$ cat src/rtl/execute_stage_md.sv
// EX stage with EX/MEM pipeline register: operand forwarding, single-cycle ALU and an
// iterative RV32M-style multiply/divide unit that holds off the front end while busy.
module execute_stage_md #(
    parameter int XLEN   = 32,
    parameter int REG_AW = 5
) (
    input  logic              clk,
    input  logic              rst,
    input  logic              valid_e,
    output logic              ready_e,
    input  logic [3:0]        alu_ctrl_e,
    input  logic              md_en_e,
    input  logic [2:0]        md_op_e,
    input  logic [XLEN-1:0]   rd1_e,
    input  logic [XLEN-1:0]   rd2_e,
    input  logic [1:0]        fwd_a_e,
    input  logic [1:0]        fwd_b_e,
    input  logic [XLEN-1:0]   result_w,
    input  logic [XLEN-1:0]   result_f,
    input  logic [REG_AW-1:0] rd_e,
    input  logic              reg_write_e,
    input  logic [XLEN-1:0]   pc_plus4_e,
    input  logic              stall_m,
    input  logic              flush,
    output logic              valid_m,
    output logic              reg_write_m,
    output logic [REG_AW-1:0] rd_m,
    output logic [XLEN-1:0]   alu_result_m,
    output logic [XLEN-1:0]   write_data_m,
    output logic [XLEN-1:0]   pc_plus4_m,
    output logic              busy
);
    localparam int SHW = $clog2(XLEN);

    typedef enum logic [1:0] {S_IDLE, S_MUL, S_DIV, S_DONE} state_t;

    state_t              state_q;
    logic [SHW-1:0]      cnt_q;
    logic [2*XLEN-1:0]   acc_q;
    logic [XLEN-1:0]     mag_q;
    logic [XLEN-1:0]     a_orig_q;
    logic                neg_q;
    logic                sa_q;
    logic                bz_q;
    logic [2:0]          op_q;
    logic [REG_AW-1:0]   rd_md_q;
    logic                rw_md_q;
    logic [XLEN-1:0]     pc_md_q;

    logic [XLEN-1:0]     src_a, src_b, alu_res;
    logic [SHW-1:0]      shamt;
    logic                a_signed, b_signed, sa_d, sb_d;
    logic [XLEN-1:0]     mag_a_d, mag_b_d;
    logic [XLEN:0]       mul_sum;
    logic [2*XLEN-1:0]   mul_next, div_next, prod;
    logic [XLEN:0]       div_shift, div_diff;
    logic [XLEN-1:0]     q_mag, r_mag, md_result;

    assign ready_e = (state_q == S_IDLE) && !stall_m;
    assign busy    = (state_q != S_IDLE);

    always_comb begin
        case (fwd_a_e)
            2'd0:    src_a = rd1_e;
            2'd1:    src_a = result_w;
            2'd2:    src_a = alu_result_m;
            default: src_a = result_f;
        endcase
        case (fwd_b_e)
            2'd0:    src_b = rd2_e;
            2'd1:    src_b = result_w;
            2'd2:    src_b = alu_result_m;
            default: src_b = result_f;
        endcase
    end

    assign shamt = src_b[SHW-1:0];

    always_comb begin
        case (alu_ctrl_e)
            4'd0:    alu_res = src_a + src_b;
            4'd1:    alu_res = src_a - src_b;
            4'd2:    alu_res = src_a & src_b;
            4'd3:    alu_res = src_a | src_b;
            4'd4:    alu_res = src_a ^ src_b;
            4'd5:    alu_res = src_a << shamt;
            4'd6:    alu_res = src_a >> shamt;
            4'd7:    alu_res = $signed(src_a) >>> shamt;
            4'd8:    alu_res = {{(XLEN-1){1'b0}}, ($signed(src_a) < $signed(src_b))};
            4'd9:    alu_res = {{(XLEN-1){1'b0}}, (src_a < src_b)};
            default: alu_res = '0;
        endcase
    end

    // Operands are reduced to magnitudes up front; signs are reapplied when the result is taken.
    always_comb begin
        a_signed = (md_op_e == 3'd0) || (md_op_e == 3'd1) || (md_op_e == 3'd2) ||
                   (md_op_e == 3'd4) || (md_op_e == 3'd6);
        b_signed = (md_op_e == 3'd0) || (md_op_e == 3'd1) ||
                   (md_op_e == 3'd4) || (md_op_e == 3'd6);
        sa_d     = a_signed && src_a[XLEN-1];
        sb_d     = b_signed && src_b[XLEN-1];
        mag_a_d  = sa_d ? ('0 - src_a) : src_a;
        mag_b_d  = sb_d ? ('0 - src_b) : src_b;
    end

    always_comb begin
        mul_sum   = {1'b0, acc_q[2*XLEN-1:XLEN]} + (acc_q[0] ? {1'b0, mag_q} : '0);
        mul_next  = {mul_sum, acc_q[XLEN-1:1]};
        div_shift = {acc_q[2*XLEN-1:XLEN], acc_q[XLEN-1]};
        div_diff  = div_shift - {1'b0, mag_q};
        div_next  = div_diff[XLEN] ? {div_shift[XLEN-1:0], acc_q[XLEN-2:0], 1'b0}
                                   : {div_diff[XLEN-1:0], acc_q[XLEN-2:0], 1'b1};
    end

    always_comb begin
        prod  = neg_q ? ('0 - acc_q) : acc_q;
        q_mag = acc_q[XLEN-1:0];
        r_mag = acc_q[2*XLEN-1:XLEN];
        case (op_q)
            3'd0:       md_result = prod[XLEN-1:0];
            3'd1, 3'd2,
            3'd3:       md_result = prod[2*XLEN-1:XLEN];
            3'd4, 3'd5: md_result = bz_q ? '1 : (neg_q ? ('0 - q_mag) : q_mag);
            default:    md_result = bz_q ? a_orig_q : (sa_q ? ('0 - r_mag) : r_mag);
        endcase
    end

    always_ff @(posedge clk or negedge rst) begin
        if (!rst) begin
            state_q      <= S_IDLE;
            cnt_q        <= '0;
            acc_q        <= '0;
            mag_q        <= '0;
            a_orig_q     <= '0;
            neg_q        <= 1'b0;
            sa_q         <= 1'b0;
            bz_q         <= 1'b0;
            op_q         <= '0;
            rd_md_q      <= '0;
            rw_md_q      <= 1'b0;
            pc_md_q      <= '0;
            valid_m      <= 1'b0;
            reg_write_m  <= 1'b0;
            rd_m         <= '0;
            alu_result_m <= '0;
            write_data_m <= '0;
            pc_plus4_m   <= '0;
        end else if (flush) begin
            state_q     <= S_IDLE;
            cnt_q       <= '0;
            valid_m     <= 1'b0;
            reg_write_m <= 1'b0;
        end else begin
            // Iteration keeps running under a downstream stall; only DONE waits.
            if (state_q == S_MUL || state_q == S_DIV) begin
                acc_q <= (state_q == S_MUL) ? mul_next : div_next;
                if (cnt_q == SHW'(XLEN-1)) begin
                    cnt_q   <= '0;
                    state_q <= S_DONE;
                end else begin
                    cnt_q <= cnt_q + 1'b1;
                end
            end
            if (!stall_m) begin
                valid_m     <= 1'b0;
                reg_write_m <= 1'b0;
                case (state_q)
                    S_IDLE: begin
                        if (valid_e && md_en_e) begin
                            op_q     <= md_op_e;
                            rd_md_q  <= rd_e;
                            rw_md_q  <= reg_write_e;
                            pc_md_q  <= pc_plus4_e;
                            a_orig_q <= src_a;
                            sa_q     <= sa_d;
                            neg_q    <= sa_d ^ sb_d;
                            bz_q     <= (src_b == '0);
                            cnt_q    <= '0;
                            if (md_op_e[2]) begin
                                acc_q   <= {{XLEN{1'b0}}, mag_a_d};
                                mag_q   <= mag_b_d;
                                state_q <= S_DIV;
                            end else begin
                                acc_q   <= {{XLEN{1'b0}}, mag_b_d};
                                mag_q   <= mag_a_d;
                                state_q <= S_MUL;
                            end
                        end else if (valid_e) begin
                            valid_m      <= 1'b1;
                            reg_write_m  <= reg_write_e;
                            rd_m         <= rd_e;
                            alu_result_m <= alu_res;
                            write_data_m <= src_b;
                            pc_plus4_m   <= pc_plus4_e;
                        end
                    end
                    S_DONE: begin
                        valid_m      <= 1'b1;
                        reg_write_m  <= rw_md_q;
                        rd_m         <= rd_md_q;
                        alu_result_m <= md_result;
                        pc_plus4_m   <= pc_md_q;
                        state_q      <= S_IDLE;
                    end
                    default: ;
                endcase
            end
        end
    end
endmodule

$ cat config.mk
export PLATFORM = ihp-sg13g2
export DESIGN_NAME = execute_stage_md
export DESIGN_NICKNAME = d
export VERILOG_FILES = /design/src/rtl/execute_stage_md.sv
export SDC_FILE = /design/constraint.sdc
export NUM_CORES = 2
export LEC_CHECK = 0
export ABC_AREA = 0
export BUFFER_PORTS_ARGS = -buffer_cell sg13g2_buf_2
export CAP_MARGIN = 40
export CORE_MARGIN = 25
export CORE_UTILIZATION = 50
export DETAILED_ROUTE_END_ITERATION = 10
export GPL_TIMING_DRIVEN = 0
export PLACE_DENSITY = 0.69
export RECOVER_POWER = 100
export SETUP_SLACK_MARGIN = 0.2
export SYNTH_ARGS = -nofsm -noshare
export SYNTH_HDL_FRONTEND = slang
export SYNTH_SLANG_ARGS = --single-unit
$ cat constraint.sdc
create_clock -name clk -period 5.7 [get_ports clk]
set_input_delay 1.14 -clock clk [delete_from_list [all_inputs] [get_ports clk]]
set_output_delay 1.14 -clock clk [all_outputs]
set_load 0.03 [all_outputs]
==> results.cfg <==
[run_status]
outcome = completed

[routing]
dr.pass1.iters = 5
vias = 36100
drc = 0
wirelength_um = 208000
wire_per_inst_um = 43.0
via_per_inst = 7.45
drt_iter0_drc = 4432
route.antenna.remaining_nets = 0

[logic_synthesis]
netlist_instances = 4163
synth_compound_area_share_pct = 21.2
synth_comb_area_leader = compound AO/OA/AOI/OAI gates
synth.yosys.seq_area_share_pct = 25.2
post_synth_xor_area_fraction_pct = 8.43
synthFlopType = dfrbpq_1
synthesis.area_um2 = 54700
ys_ff_latch = 282
synthMuxAreaShare_pct = 14.3
syn_area_per_cell_um2 = 13.1
synthSimpleGateAreaFrac_pct = 20.8
ys_warn_count = 1
synth_cell_types = 40
synth_nets = 4346

[setup_path]
critPathKind = in -> reg
worstPathRequired_ps = 5850
crit_fanout = 8
crit_path_start_kind = input port
crit_path_end_kind = register
reg2reg_depth = 27
arrival_ps = 5720

[layout]
drive_gt1_share_pct = 7.57
nNetsFinal = 5030
nFillCells = 6395
finalInstanceArea_um2 = 61700
diodes = 0
area_growth_pct = 12.7

[cts]
cts-htree-levels = 3
cts.sinks = 282
cts_setup_buffers = 0
cts_max_path_buffers = 3
ctsRootBufferMaster = buf_16
ctsHoldBuffers = 0
cts_tree = built
clk_pin_slew_worst_paths_ps = 30
clk_latency_ps = 300
cts_made_buffers = 45

[sta]
report.final.slew_viol_count = 0
setup_viol = 0
tightest_slew_ps = 578
drv_fanout = 0
slew_headroom_pct = 76.9
min_period_ps = 5560
fmax_ghz = 0.180
skew_ps = 23.9
hold_viol = 0
period_share_pct = 97.6
rsz0062_at_grt = false

[pwr]
power.total_mw = 10.8
p_leak_nw = 3220
power_density_nw_per_um2 = 176
peakVddDrop_v = 0.0111

[grt]
grt_first_pass_wirelength_um = 286000
first_global_vias = 33200
gr-total-overflow = 0
grt_use_metal2_pct = 40.7
grt_max_degree = 9
grtUsagemetal3_pct = 27.6
grtUsagemetal4_pct = 5.37
grt_use_total_pct = 18.1
top_usage_layer = Metal2
antenna_found_initial = 0

[floorplan]
die_w_um = 381
dieHeight_um = 381
die_area_um2 = 145000
nWellTaps = 0
floorplan.initialDensity_pct = 50.4
io_pins = 288
rows = 87
floorplan.core_area_um2 = 109000

[worst_hold_path]
min_path_type = reg -> reg
whs_path_depth = 2

[placement]
routabilityCongestion = 0.741
place_area_um2 = 59800
dp_hpwl_um = 175000
portBuffers = 274

[job]
cap_violations = 0
-- cell usage after synthesis, drive strengths merged (56+ instances only) --
master | instances | share of area (%)
nor2 | 368 | 4.9
xor2 | 78 | 2.1
a21oi | 411 | 6.8
nor3 | 91 | 1.7
a22oi | 63 | 1.2
nand2 | 498 | 6.6
nand3 | 63 | 1.0
inv | 131 | 1.3
o21ai | 513 | 8.5
a21o | 66 | 1.5
mux2 | 266 | 8.8
nor2b | 56 | 0.96
xnor2 | 240 | 6.4
and2 | 93 | 1.5
a221oi | 116 | 3.1
mux4 | 79 | 5.5
buf | 543 | 8.6
dfrbpq | 282 | 25
nand2b | 76 | 1.3
-- metal layers --
| metal | up-vias | wire length (um) | share of wire, % |
|---|---|---|---|
| Metal5 | - | 3180 | 1.5 |
| Metal4 | 293 | 33400 | 16 |
| Metal3 | 2915 | 86400 | 41 |
| Metal2 | 17000 | 85500 | 41 |
| Metal1 | 15900 | - | - |
-- placed cells by master, fill, tap and decap left out, types with 11 or more instances in the layout --
cell / instances
nand2b_1: 71
nand4_1: 17
or3_1: 11
or2_1: 31
xnor2_1: 240
xor2_1: 78
buf_4: 32
nand2_1: 496
mux2_1: 266
a21o_1: 66
nand3_1: 63
buf_8: 12
inv_1: 125
a22oi_1: 63
buf_16: 51
o21ai_1: 513
a21oi_1: 409
nor3_2: 11
buf_1: 897
dfrbpq_1: 282
buf_2: 237
nor3_1: 80
nor4_1: 27
a221oi_1: 116
mux4_1: 79
and2_1: 93
nor2b_1: 53
nand3b_1: 15
and3_1: 12
nor2_1: 367
-- kinds of logic (layout without fill, tap and decap cells) --
kind of cell	Yosys count	after routing
mux	345	345
compound gates	1169	1169
buf+inv	674	1362
xor+xnor	318	318
flops	282	282
simple gates	1375	1375
-- layout make-up --
class / count / area [um^2] / area share, %
clock inverters: 2 / 18.1 / 0.0294
repair buffers: 637 / 4940 / 8.00
clock buffers: 49 / 2220 / 3.60
inverters: 131 / 728 / 1.18
plain buffers: 543 / 4560 / 7.40
flip-flops and latches: 282 / 13800 / 22.4
multi-input cells: 3207 / 35400 / 57.4
-- worst max-delay path, stage by stage --
cell,delay [ps]
buf_8,70
buf_1,280
buf_1,190
buf_1,310
buf_1,290
buf_1,480
mux4_1,230
buf_1,160
inv_1,200
nand3b_1,120
buf_2,120
nor4_2,270
nand2_1,110
nor2_1,200
nand3b_1,130
buf_1,130
nor3_2,100
nor2b_1,180
nand2_1,130
nor3_2,140
and3_1,190
buf_2,100
o21ai_1,60
o21ai_1,130
o21ai_1,180
o21ai_1,60
-- registers in the layout, summed over array words and instances, names as in the netlist, 2 cells and up --
name / count
rd_m: 5
a_orig_q: 32
rd_md_q: 5
op_q: 3
state_q: 2
write_data_m: 32
pc_plus4_m: 32
cnt_q: 5
mag_q: 32
alu_result_m: 32
pc_md_q: 32
acc_q: 64
-- path summary, 6_finish.rpt --
kind	startpoint	end	slack, ps
setup reg to reg	mag_q[3]	acc_q[60]	1040
max in group asynchronous	rst	a_orig_q[20]	3120
hold / removal	write_data_m[13]	write_data_m[13]	280
hold reg to reg	write_data_m[13]	write_data_m[13]	280
min in group asynchronous	rst	pc_plus4_m[2]	1320
setup / recovery	fwd_b_e[0]	acc_q[31]	140
-- where the power goes --
group          internal [mW]  total (mW)  switching (mW)
Sequential              3.38        3.56           0.180
Clock                   1.25        1.94           0.684
Combinational           2.02        5.35            3.32
Total                   6.66        10.8            4.19
-- stage by stage --
stage / setup WS [ps] / setup TNS [ps] / hold WS (ps) / util (%) / instances
floorplan: 1860 / 0 / 263 / - / 4163
global placement: 620 / 0 / 273 / 52.7 / 4437
detailed placement: -418 / -2640 / 277 / 55.1 / 4800
CTS: 303 / 0 / 284 / 57.2 / 4851
global route: 124 / 0 / 299 / 56.8 / 4851
finish: 137 / 0 / 279 / 56.8 / 4851
-- timing repair --
| item | in CTS | in global routing |
|---|---|---|
| hold endpoints to repair | 0 | 0 |
| gates resized for setup | 2 | 2 |
| endpoints found under the setup margin | 6 | 6 |
Power figures use the tool's default switching activity.
